==> src/rtl/multicycle_controller_if.sv <==
// Control bundle between the instruction register/condition unit, the
// multicycle controller and the multicycle datapath.
interface multicycle_controller_if;
  // Instruction fields and status from the decode side
  logic [1:0] op;
  logic [5:0] funct;
  logic [3:0] instr74;
  logic [3:0] rd;
  logic       cond_ex;
  logic       mem_ready;

  // Datapath controls
  logic       ir_w;
  logic       pc_w;
  logic       adr_src;
  logic       reg_w;
  logic       mem_w;
  logic       alu_src_a;
  logic [1:0] alu_src_b;
  logic [1:0] result_src;
  logic [2:0] alu_ctl;
  logic [1:0] flag_w;
  logic [1:0] imm_src;
  logic [1:0] reg_src;
  logic [3:0] state;

  // Memory handshake: the controller presents an access (adr_src selects
  // the address) while in FETCH, MEMRD or MEMWR; the access completes in
  // the cycle mem_ready is high, and the controller holds its state and
  // outputs until that cycle. mem_ready may be high in any cycle; it is
  // only consumed in those three states.
  modport master (
    input  op, funct, instr74, rd, cond_ex, mem_ready,
    output ir_w, pc_w, adr_src, reg_w, mem_w, alu_src_a, alu_src_b,
           result_src, alu_ctl, flag_w, imm_src, reg_src, state
  );

  modport slave (
    output op, funct, instr74, rd, cond_ex, mem_ready,
    input  ir_w, pc_w, adr_src, reg_w, mem_w, alu_src_a, alu_src_b,
           result_src, alu_ctl, flag_w, imm_src, reg_src, state
  );
endinterface

==> src/rtl/multicycle_controller.sv <==
// Moore control FSM for the multicycle ARM core: sequences fetch, decode,
// execute, memory and writeback, with a multi-cycle multiply state.
module multicycle_controller #(
  parameter int MUL_LATENCY = 2,
  parameter int CNT_W       = 4
) (
  input logic clk,
  input logic reset,
  multicycle_controller_if.master bus
);

  typedef enum logic [3:0] {
    FETCH  = 4'd0,
    DECODE = 4'd1,
    MEMADR = 4'd2,
    MEMRD  = 4'd3,
    MEMWB  = 4'd4,
    MEMWR  = 4'd5,
    EXECR  = 4'd6,
    EXECI  = 4'd7,
    ALUWB  = 4'd8,
    BRANCH = 4'd9,
    MULT   = 4'd10
  } state_t;

  localparam logic [CNT_W-1:0] mul_last = CNT_W'(MUL_LATENCY - 1);

  state_t           state_q, state_d;
  logic [CNT_W-1:0] cnt_q, cnt_d;

  logic       is_mul;
  logic [3:0] cmd;
  logic       is_cmp_tst;
  logic       s_eff;
  logic       dp_cv;
  logic [2:0] dp_alu;
  logic       mul_done;

  assign is_mul     = (bus.op == 2'b00) && (bus.funct[5:4] == 2'b00) &&
                      (bus.instr74 == 4'b1001);
  assign cmd        = bus.funct[4:1];
  assign is_cmp_tst = (cmd == 4'b1010) || (cmd == 4'b1000);
  assign s_eff      = bus.funct[0] | is_cmp_tst;
  assign dp_cv      = (cmd == 4'b0100) || (cmd == 4'b0010) || (cmd == 4'b1010);
  assign mul_done   = (cnt_q == mul_last);

  always_comb begin
    dp_alu = 3'b000;
    case (cmd)
      4'b0010: dp_alu = 3'b001;
      4'b1010: dp_alu = 3'b001;
      4'b0000: dp_alu = 3'b010;
      4'b1000: dp_alu = 3'b010;
      4'b1100: dp_alu = 3'b011;
      default: dp_alu = 3'b000;
    endcase
  end

  always_ff @(posedge clk or posedge reset) begin
    if (reset) begin
      state_q <= FETCH;
      cnt_q   <= '0;
    end else begin
      state_q <= state_d;
      cnt_q   <= cnt_d;
    end
  end

  // Defaults are the FETCH datapath setting (PC + 4 on the ALU, no writes)
  always_comb begin
    state_d        = state_q;
    cnt_d          = cnt_q;
    bus.ir_w       = 1'b0;
    bus.pc_w       = 1'b0;
    bus.adr_src    = 1'b0;
    bus.reg_w      = 1'b0;
    bus.mem_w      = 1'b0;
    bus.alu_src_a  = 1'b1;
    bus.alu_src_b  = 2'b10;
    bus.result_src = 2'b10;
    bus.alu_ctl    = 3'b000;
    bus.flag_w     = 2'b00;

    case (state_q)
      FETCH: begin
        bus.ir_w = bus.mem_ready;
        bus.pc_w = bus.mem_ready;
        if (bus.mem_ready) state_d = DECODE;
      end
      DECODE: begin
        case (bus.op)
          2'b01:   state_d = MEMADR;
          2'b10:   state_d = BRANCH;
          2'b00:   state_d = is_mul ? MULT : (bus.funct[5] ? EXECI : EXECR);
          default: state_d = FETCH;
        endcase
      end
      MEMADR: begin
        bus.alu_src_a = 1'b0;
        bus.alu_src_b = 2'b01;
        state_d       = bus.funct[0] ? MEMRD : MEMWR;
      end
      MEMRD: begin
        bus.adr_src = 1'b1;
        if (bus.mem_ready) state_d = MEMWB;
      end
      MEMWR: begin
        bus.adr_src = 1'b1;
        bus.mem_w   = bus.cond_ex;
        if (bus.mem_ready) state_d = FETCH;
      end
      MEMWB, ALUWB: begin
        bus.result_src = (state_q == MEMWB) ? 2'b01 : 2'b00;
        // A write to r15 is a jump: it lands in the PC, not the register file
        if (bus.cond_ex && (bus.rd == 4'hf)) bus.pc_w = 1'b1;
        else bus.reg_w = bus.cond_ex;
        state_d = FETCH;
      end
      EXECR, EXECI: begin
        bus.alu_src_a = 1'b0;
        bus.alu_src_b = (state_q == EXECI) ? 2'b01 : 2'b00;
        bus.alu_ctl   = dp_alu;
        bus.flag_w    = {s_eff & bus.cond_ex, s_eff & bus.cond_ex & dp_cv};
        state_d       = is_cmp_tst ? FETCH : ALUWB;
      end
      MULT: begin
        bus.alu_src_a = 1'b0;
        bus.alu_src_b = 2'b00;
        bus.alu_ctl   = 3'b100;
        if (mul_done) begin
          cnt_d      = '0;
          bus.flag_w = {bus.funct[0] & bus.cond_ex, 1'b0};
          state_d    = ALUWB;
        end else begin
          cnt_d = cnt_q + CNT_W'(1);
        end
      end
      BRANCH: begin
        bus.alu_src_a = 1'b0;
        bus.alu_src_b = 2'b01;
        bus.pc_w      = bus.cond_ex;
        state_d       = FETCH;
      end
      default: state_d = FETCH;
    endcase
  end

  assign bus.imm_src = bus.op;
  assign bus.reg_src = {bus.op == 2'b01, bus.op == 2'b10};
  assign bus.state   = state_q;

endmodule

==> src/flat_wrapper.sv <==
// flat-port wrapper written by rule: the top's interface ports become plain ports
module multicycle_controller_flat 
#(
  parameter int MUL_LATENCY = 2,
  parameter int CNT_W       = 4
)
  (clk, reset, bus_op, bus_funct, bus_instr74, bus_rd, bus_cond_ex, bus_mem_ready, bus_ir_w, bus_pc_w, bus_adr_src, bus_reg_w, bus_mem_w, bus_alu_src_a, bus_alu_src_b, bus_result_src, bus_alu_ctl, bus_flag_w, bus_imm_src, bus_reg_src, bus_state);
  multicycle_controller_if bus_i ();
  input logic clk;
  input logic reset;
  input wire logic [$bits(bus_i.op)-1:0] bus_op;
  input wire logic [$bits(bus_i.funct)-1:0] bus_funct;
  input wire logic [$bits(bus_i.instr74)-1:0] bus_instr74;
  input wire logic [$bits(bus_i.rd)-1:0] bus_rd;
  input wire logic [$bits(bus_i.cond_ex)-1:0] bus_cond_ex;
  input wire logic [$bits(bus_i.mem_ready)-1:0] bus_mem_ready;
  output wire logic [$bits(bus_i.ir_w)-1:0] bus_ir_w;
  output wire logic [$bits(bus_i.pc_w)-1:0] bus_pc_w;
  output wire logic [$bits(bus_i.adr_src)-1:0] bus_adr_src;
  output wire logic [$bits(bus_i.reg_w)-1:0] bus_reg_w;
  output wire logic [$bits(bus_i.mem_w)-1:0] bus_mem_w;
  output wire logic [$bits(bus_i.alu_src_a)-1:0] bus_alu_src_a;
  output wire logic [$bits(bus_i.alu_src_b)-1:0] bus_alu_src_b;
  output wire logic [$bits(bus_i.result_src)-1:0] bus_result_src;
  output wire logic [$bits(bus_i.alu_ctl)-1:0] bus_alu_ctl;
  output wire logic [$bits(bus_i.flag_w)-1:0] bus_flag_w;
  output wire logic [$bits(bus_i.imm_src)-1:0] bus_imm_src;
  output wire logic [$bits(bus_i.reg_src)-1:0] bus_reg_src;
  output wire logic [$bits(bus_i.state)-1:0] bus_state;
  assign bus_i.op = bus_op;
  assign bus_i.funct = bus_funct;
  assign bus_i.instr74 = bus_instr74;
  assign bus_i.rd = bus_rd;
  assign bus_i.cond_ex = bus_cond_ex;
  assign bus_i.mem_ready = bus_mem_ready;
  assign bus_ir_w = bus_i.ir_w;
  assign bus_pc_w = bus_i.pc_w;
  assign bus_adr_src = bus_i.adr_src;
  assign bus_reg_w = bus_i.reg_w;
  assign bus_mem_w = bus_i.mem_w;
  assign bus_alu_src_a = bus_i.alu_src_a;
  assign bus_alu_src_b = bus_i.alu_src_b;
  assign bus_result_src = bus_i.result_src;
  assign bus_alu_ctl = bus_i.alu_ctl;
  assign bus_flag_w = bus_i.flag_w;
  assign bus_imm_src = bus_i.imm_src;
  assign bus_reg_src = bus_i.reg_src;
  assign bus_state = bus_i.state;
  multicycle_controller #(.MUL_LATENCY(MUL_LATENCY), .CNT_W(CNT_W)) u_core (.clk(clk), .reset(reset), .bus(bus_i));
endmodule
==> config.mk <==
export PLATFORM = ihp-sg13g2
export DESIGN_NAME = multicycle_controller_flat
export DESIGN_NICKNAME = d
export VERILOG_FILES = /design/src/rtl/multicycle_controller_if.sv /design/src/rtl/multicycle_controller.sv /design/src/flat_wrapper.sv
export SDC_FILE = /design/constraint.sdc
export NUM_CORES = 1
export LEC_CHECK = 0
export CORE_AREA = 20 20 83 86
export DETAILED_ROUTE_END_ITERATION = 10
export DIE_AREA = 0 0 103 106
export DONT_BUFFER_PORTS = 1
export SYNTH_ARGS = -nofsm -noshare
export SYNTH_HDL_FRONTEND = slang
export SYNTH_SLANG_ARGS = --single-unit
==> constraint.sdc <==
create_clock -name clk -period 1.9 [get_ports clk]
set_clock_uncertainty 0.15 [all_clocks]
set_input_delay 0.285 -clock clk [delete_from_list [all_inputs] [get_ports clk]]
set_output_delay 0.285 -clock clk [all_outputs]
set_load 0.02 [all_outputs]
**Word-level counts from Yosys, hierarchy flattened**

Index checks and enable logic that the tools add are counted.
Widths: inputs -> output; s select.

- Multiplexer cells: 27
- $add $sub $neg: 1
- Bitwise gates (word level): 4
- Eq/ne operators: 24
- Reduce and logical (&&, ||, !) cells: 18

Operators by type and width:

| operator | number |
|---|---|
| $eq 4x4->1 const B | 8 |
| $mux 4 | 7 |
| $pmux 4 s7 | 1 |
| $eq 4x3->1 const B | 5 |
| $eq 4x2->1 const B | 3 |
| $pmux 2 s3 | 2 |
| $pmux 4 s3 | 1 |
| $reduce_or 2->1 | 6 |
| $mux 1 | 10 |
| $eq 4x1->1 const B | 2 |
| $logic_not 4->1 | 2 |
| $ne 2x2->1 const B | 3 |
| $pmux 3 s2 | 1 |
| $reduce_or 5->1 | 1 |
| $add 4x1->4 const B | 1 |
| $logic_not 2->1 | 2 |
| $mux 2 | 2 |
| $pmux 2 s2 | 1 |
| $reduce_and 4->1 | 1 |
| $and 1x1->1 | 3 |
| $logic_and 1x1->1 | 3 |
| $logic_or 1x1->1 | 3 |
| $mux 3 | 1 |
| $pmux 1 s3 | 1 |
| other kinds (4) | 4 |

- Bits in registers: 8

**Logic depth before layout (Yosys ltp)**

- Depth after elaboration: 6
- Gate-level depth with buffers: 5

**Worst setup path after synthesis**

No wires, ideal clock.

- Kind: register to output
- From: reg u_core.state_q[2] (netlist: u_core.bus.state[2])
- To: out bus_pc_w
- Cell stages (with the launch flop): 5
- Required time: 1.465 ns
- Slack: 0.534 ns
- Arrival time: 0.931 ns
- Cells stage by stage: dfrbpq_1 -> buf_16 -> nor2b_1 -> o21ai_1 -> o21ai_1

- Longest elaborated chain between the ends: 3
- Elaborated cells between the ends (all ways): 6
- Classes of those cells: eq/ne: 3; mux: 1; reduce/logical: 2

Ends and longest elaborated chain:

| element | RTL line | text |
|---|---|---|
| from (decl) | multicycle_controller.sv:28 | `state_t state_q, state_d;` |
| from (signal assigned) | multicycle_controller.sv:64 | `state_q <= state_d;` |
| $eq 4x4->1 or $eq 4x3->1 (tied branches) | multicycle_controller.sv:84 | `case (state_q)` |
| $reduce_or 2->1 | multicycle_controller.sv:84 |  |
| $pmux 1 s3 * | multicycle_controller.sv:84 |  |
| to (decl) | flat_wrapper.sv:18 | `output wire logic [$bits(bus_i.pc_w)-1:0] bus_pc_w;` |

Mark *: on every way between the ends. The rest lies on a longest branch, timed or not.

**Final worst setup path**

- From: reg u_core.state_q[2] (netlist: u_core.bus.state[2])
- To: out bus_flag_w[1]

- Longest elaborated chain between the ends: 3
- Elaborated cells between the ends (all ways): 5
- Classes of those cells: eq/ne: 3; mux: 1; reduce/logical: 1

Ends and longest elaborated chain:

| element | RTL line | text |
|---|---|---|
| $eq 4x3->1 | multicycle_controller.sv:84 |  |
| $reduce_or 2->1 | multicycle_controller.sv:84 |  |
| $pmux 2 s2 * | multicycle_controller.sv:84 |  |
| to (decl) | flat_wrapper.sv:26 | `output wire logic [$bits(bus_i.flag_w)-1:0] bus_flag_w;` |

Marks and branches as above.

==> flow_metrics.tcl <==
set metrics [dict create \
    result_of_the_run "finished, final reports clean" \
    num_rows 16 \
    viasPerCell 6.53 \
    grt_pass1_wl_um 4800 \
    cts_max_level 1 \
    io-pin-count 43 \
    synth_ff_type "sg13g2_dfrbpq_1" \
    min_to "u_core.cnt_q[3]" \
    hp-class "reg2reg" \
    num_antenna_cells 0 \
    synthesis.instances 107 \
    rsz0062_at_grt "false" \
    setup_violating_endpoint_count_in_the_final_report 0 \
    pwr_dens_nw_per_um2 607 \
    multiInputGateArea_um2 853 \
    reg2reg_setup_slack_ns 0.49 \
    coreArea_um2 3770 \
    floorplan.tapcells 0 \
    grt_start_max_net_pins 9 \
    routabilityCongestion 0.593 \
    dpl.cell_count 106 \
    post-route-min-period_ns 1.66 \
    vdd.ir_drop.worst_v 0.00562 \
    synth-seq-area-share_pct 28.2 \
    tightest_slew_ns 0.396 \
    syn-num-nets 127 \
    fanout_violations 0 \
    synth.largest_area_cell "sg13g2_dfrbpq_1" \
    layout.cells.non_filler 109 \
    power.static_leakage_nw 156 \
    netlist-cell-type-count 29 \
    startpoint_of_the_most_critical_hold_path "u_core.cnt_q[3]" \
    cts.reportedPaths.clkPinSlew_ns 0.05 \
    die_width_um 103 \
    cts_post_setup_buffers_inserted 0 \
    critPathMaxFanout 6 \
    clk_root_buffer_cell "sg13g2_buf_2" \
    number_of_antenna_violations_at_the_first_check_in_global_routing 0 \
    setup.worst_path.end_class "output pin" \
    maxClockFrequency_mhz 603 \
    max_cap_viol_count 0 \
    critical_path_class "reg2out" \
    number_of_global_route_vias_before_repair 712 \
    floorplan.die.height_um 106 \
    cts_resized 0 \
    crit_arrival_ns 1.22 \
    ff_to_ff_path_depth 5 \
    hold_path_depth 1 \
    layout-drive-gt1-share_pct 5.50 \
    critPathSlowestCell "sg13g2_dfrbpq_1" \
    seqCellArea_um2 392 \
    yosys_warnings 1 \
    cts_tree "built" \
    hold_viol_final 0 \
    netlist_top_cells_count "13 x sg13g2_nor2_1, 12 x sg13g2_o21ai_1, 9 x sg13g2_nor2b_1" \
    synth.area.top_cells "sg13g2_dfrbpq_1 28%, sg13g2_o21ai_1 7.8%, sg13g2_nor2_1 6.8%" \
    cts_num_sinks 8 \
    avgSynthCellArea_um2 13.0 \
    drt_iter0_drc 41 \
    clk_path_buf_depth 2 \
    ys_seq_elements 8 \
    starting_density_of_the_core_pct 36.9 \
    slew_headroom_pct 84.2 \
    path_cells "buf_1, nand2b_1, nor2_1, o21ai_1, a21oi_1" \
    grt_util_all_layers_pct 4.15 \
    cts_inserted_buffers 3 \
    setup-tns-final_ns 0 \
    critical_path.reg2reg.endpoint "u_core.bus.state[2]" \
    clkLatencyLatePin_ns 0.15 \
    antenna_left 0 \
    dpl.hpwl_um 2780 \
    dr_total_vias 712 \
    top_count_cell_post_synth "sg13g2_nor2_1" \
    numPortBuffers 0 \
    postRouteWirelength_um 3210 \
    final_net_count 131 \
    finalCritPeriodShare_pct 87.2 \
    wire_per_inst_um 29.4 \
    area_delta_synth_final_pct -3.13 \
    cts-hold-fix-buffers 0 \
    timing.critical_path.slowest_cell_delay_ns 0.30 \
    placedInstanceArea_um2 1320 \
    finalInstanceArea_um2 1350 \
    layout.filler_cells 255 \
    synth_area_um2 1390 \
    drc_errors 0 \
    critical_path.startpoint_type "flop" \
    globalRouteOverflowTotal 0 \
    final_max_slew_viol_count 0 \
    worst_r2r_startpoint "u_core.bus.state[1]" \
    critical_path_required_ns 1.46 \
    synth_top_area_share_pct 28.2 \
    dr.pass1.iters 4 \
    dieArea_um2 10900 \
]
[flip-flops by register name, summed over array words and instances, names as in the netlist]
signal            count
u_core.bus.state      4
u_core.cnt_q          4
[worst max-delay path by stage]
stage	startpoint	to	slack, ns	cells past startpoint
after floorplan	u_core.bus.state[2]	bus_pc_w	0.53	4
after global placement	u_core.bus.state[0]	bus_flag_w[1]	0.48	4
after detailed placement	u_core.bus.state[2]	bus_flag_w[1]	0.42	5
after CTS	u_core.bus.state[2]	bus_flag_w[1]	0.23	5
after global routing	u_core.bus.state[2]	bus_flag_w[1]	0.15	5
final	u_core.bus.state[2]	bus_flag_w[1]	0.24	5
[layout by cell type (no fill, tap or decap), types with 3 or more instances in the layout]
cell / n
sg13g2_nand3_1: 4
sg13g2_buf_2: 3
sg13g2_a22oi_1: 3
sg13g2_or2_1: 3
sg13g2_nand2_1: 4
sg13g2_and2_1: 4
sg13g2_buf_1: 6
sg13g2_inv_1: 6
sg13g2_o21ai_1: 12
sg13g2_a21oi_1: 3
sg13g2_nor2_1: 13
sg13g2_nor2b_1: 9
sg13g2_mux2_1: 4
sg13g2_nor3_1: 3
sg13g2_nand2b_1: 8
sg13g2_dfrbpq_1: 8
[logic make-up (layout without fill, tap and decap cells)]
group / count (synthesis) / after routing / synth area share [%]
buf+inv: 13 / 15 / 10.6
mux: 4 / 4 / 5.22
xor+xnor: 4 / 4 / 4.17
flops: 8 / 8 / 28.2
compound gates: 19 / 19 / 13.0
simple gates: 59 / 59 / 38.9
[critical path, delay by kind of cell (launching register included)]
family / cells / cell delay, ns
AOI/OAI and AO/OA: 2 / 0.31
buffers and inverters: 1 / 0.18
DFF: 1 / 0.30
and+or+nand+nor: 2 / 0.28
[area by class of cell]
cell class / count / share of cell area, %
multi-input cells: 86 / 63.3
flip-flops and latches: 8 / 29.1
clock buffers: 3 / 2.02
inverters: 6 / 2.42
repair buffers: 6 / 3.23
[where the power goes]
group	internal [mW]	switching, mW	total [mW]
sequential	0.304	0.0727	0.377
clock	0.0312	0.0357	0.0671
combinational	0.159	0.215	0.374
total	0.494	0.324	0.818
[per-stage QoR]
stage | hold slack (ns) | total power, mW | utilization, % | setup WS, ns
CTS | 0.143 | 0.826 | 35.7 | 0.231
floorplan | 0.108 | 0.724 | - | 0.534
detailed placement | 0.126 | 0.759 | 35.0 | 0.417
global placement | 0.123 | 0.749 | 35.0 | 0.479
global route | 0.160 | 0.874 | 35.7 | 0.151
finish | 0.135 | 0.818 | 35.7 | 0.243
[metal layers]
| layer | wire, um | up-vias | GRT usage [%] |
|---|---|---|---|
| Metal1 | - | 368 | - |
| Metal2 | 1710 | 332 | 10.8 |
| Metal3 | 1460 | 12 | 6.39 |
| Metal4 | 32 | 0 | 0.0920 |
| Metal5 | 0 | - | 0 |
(Power assumes the default switching activity.)
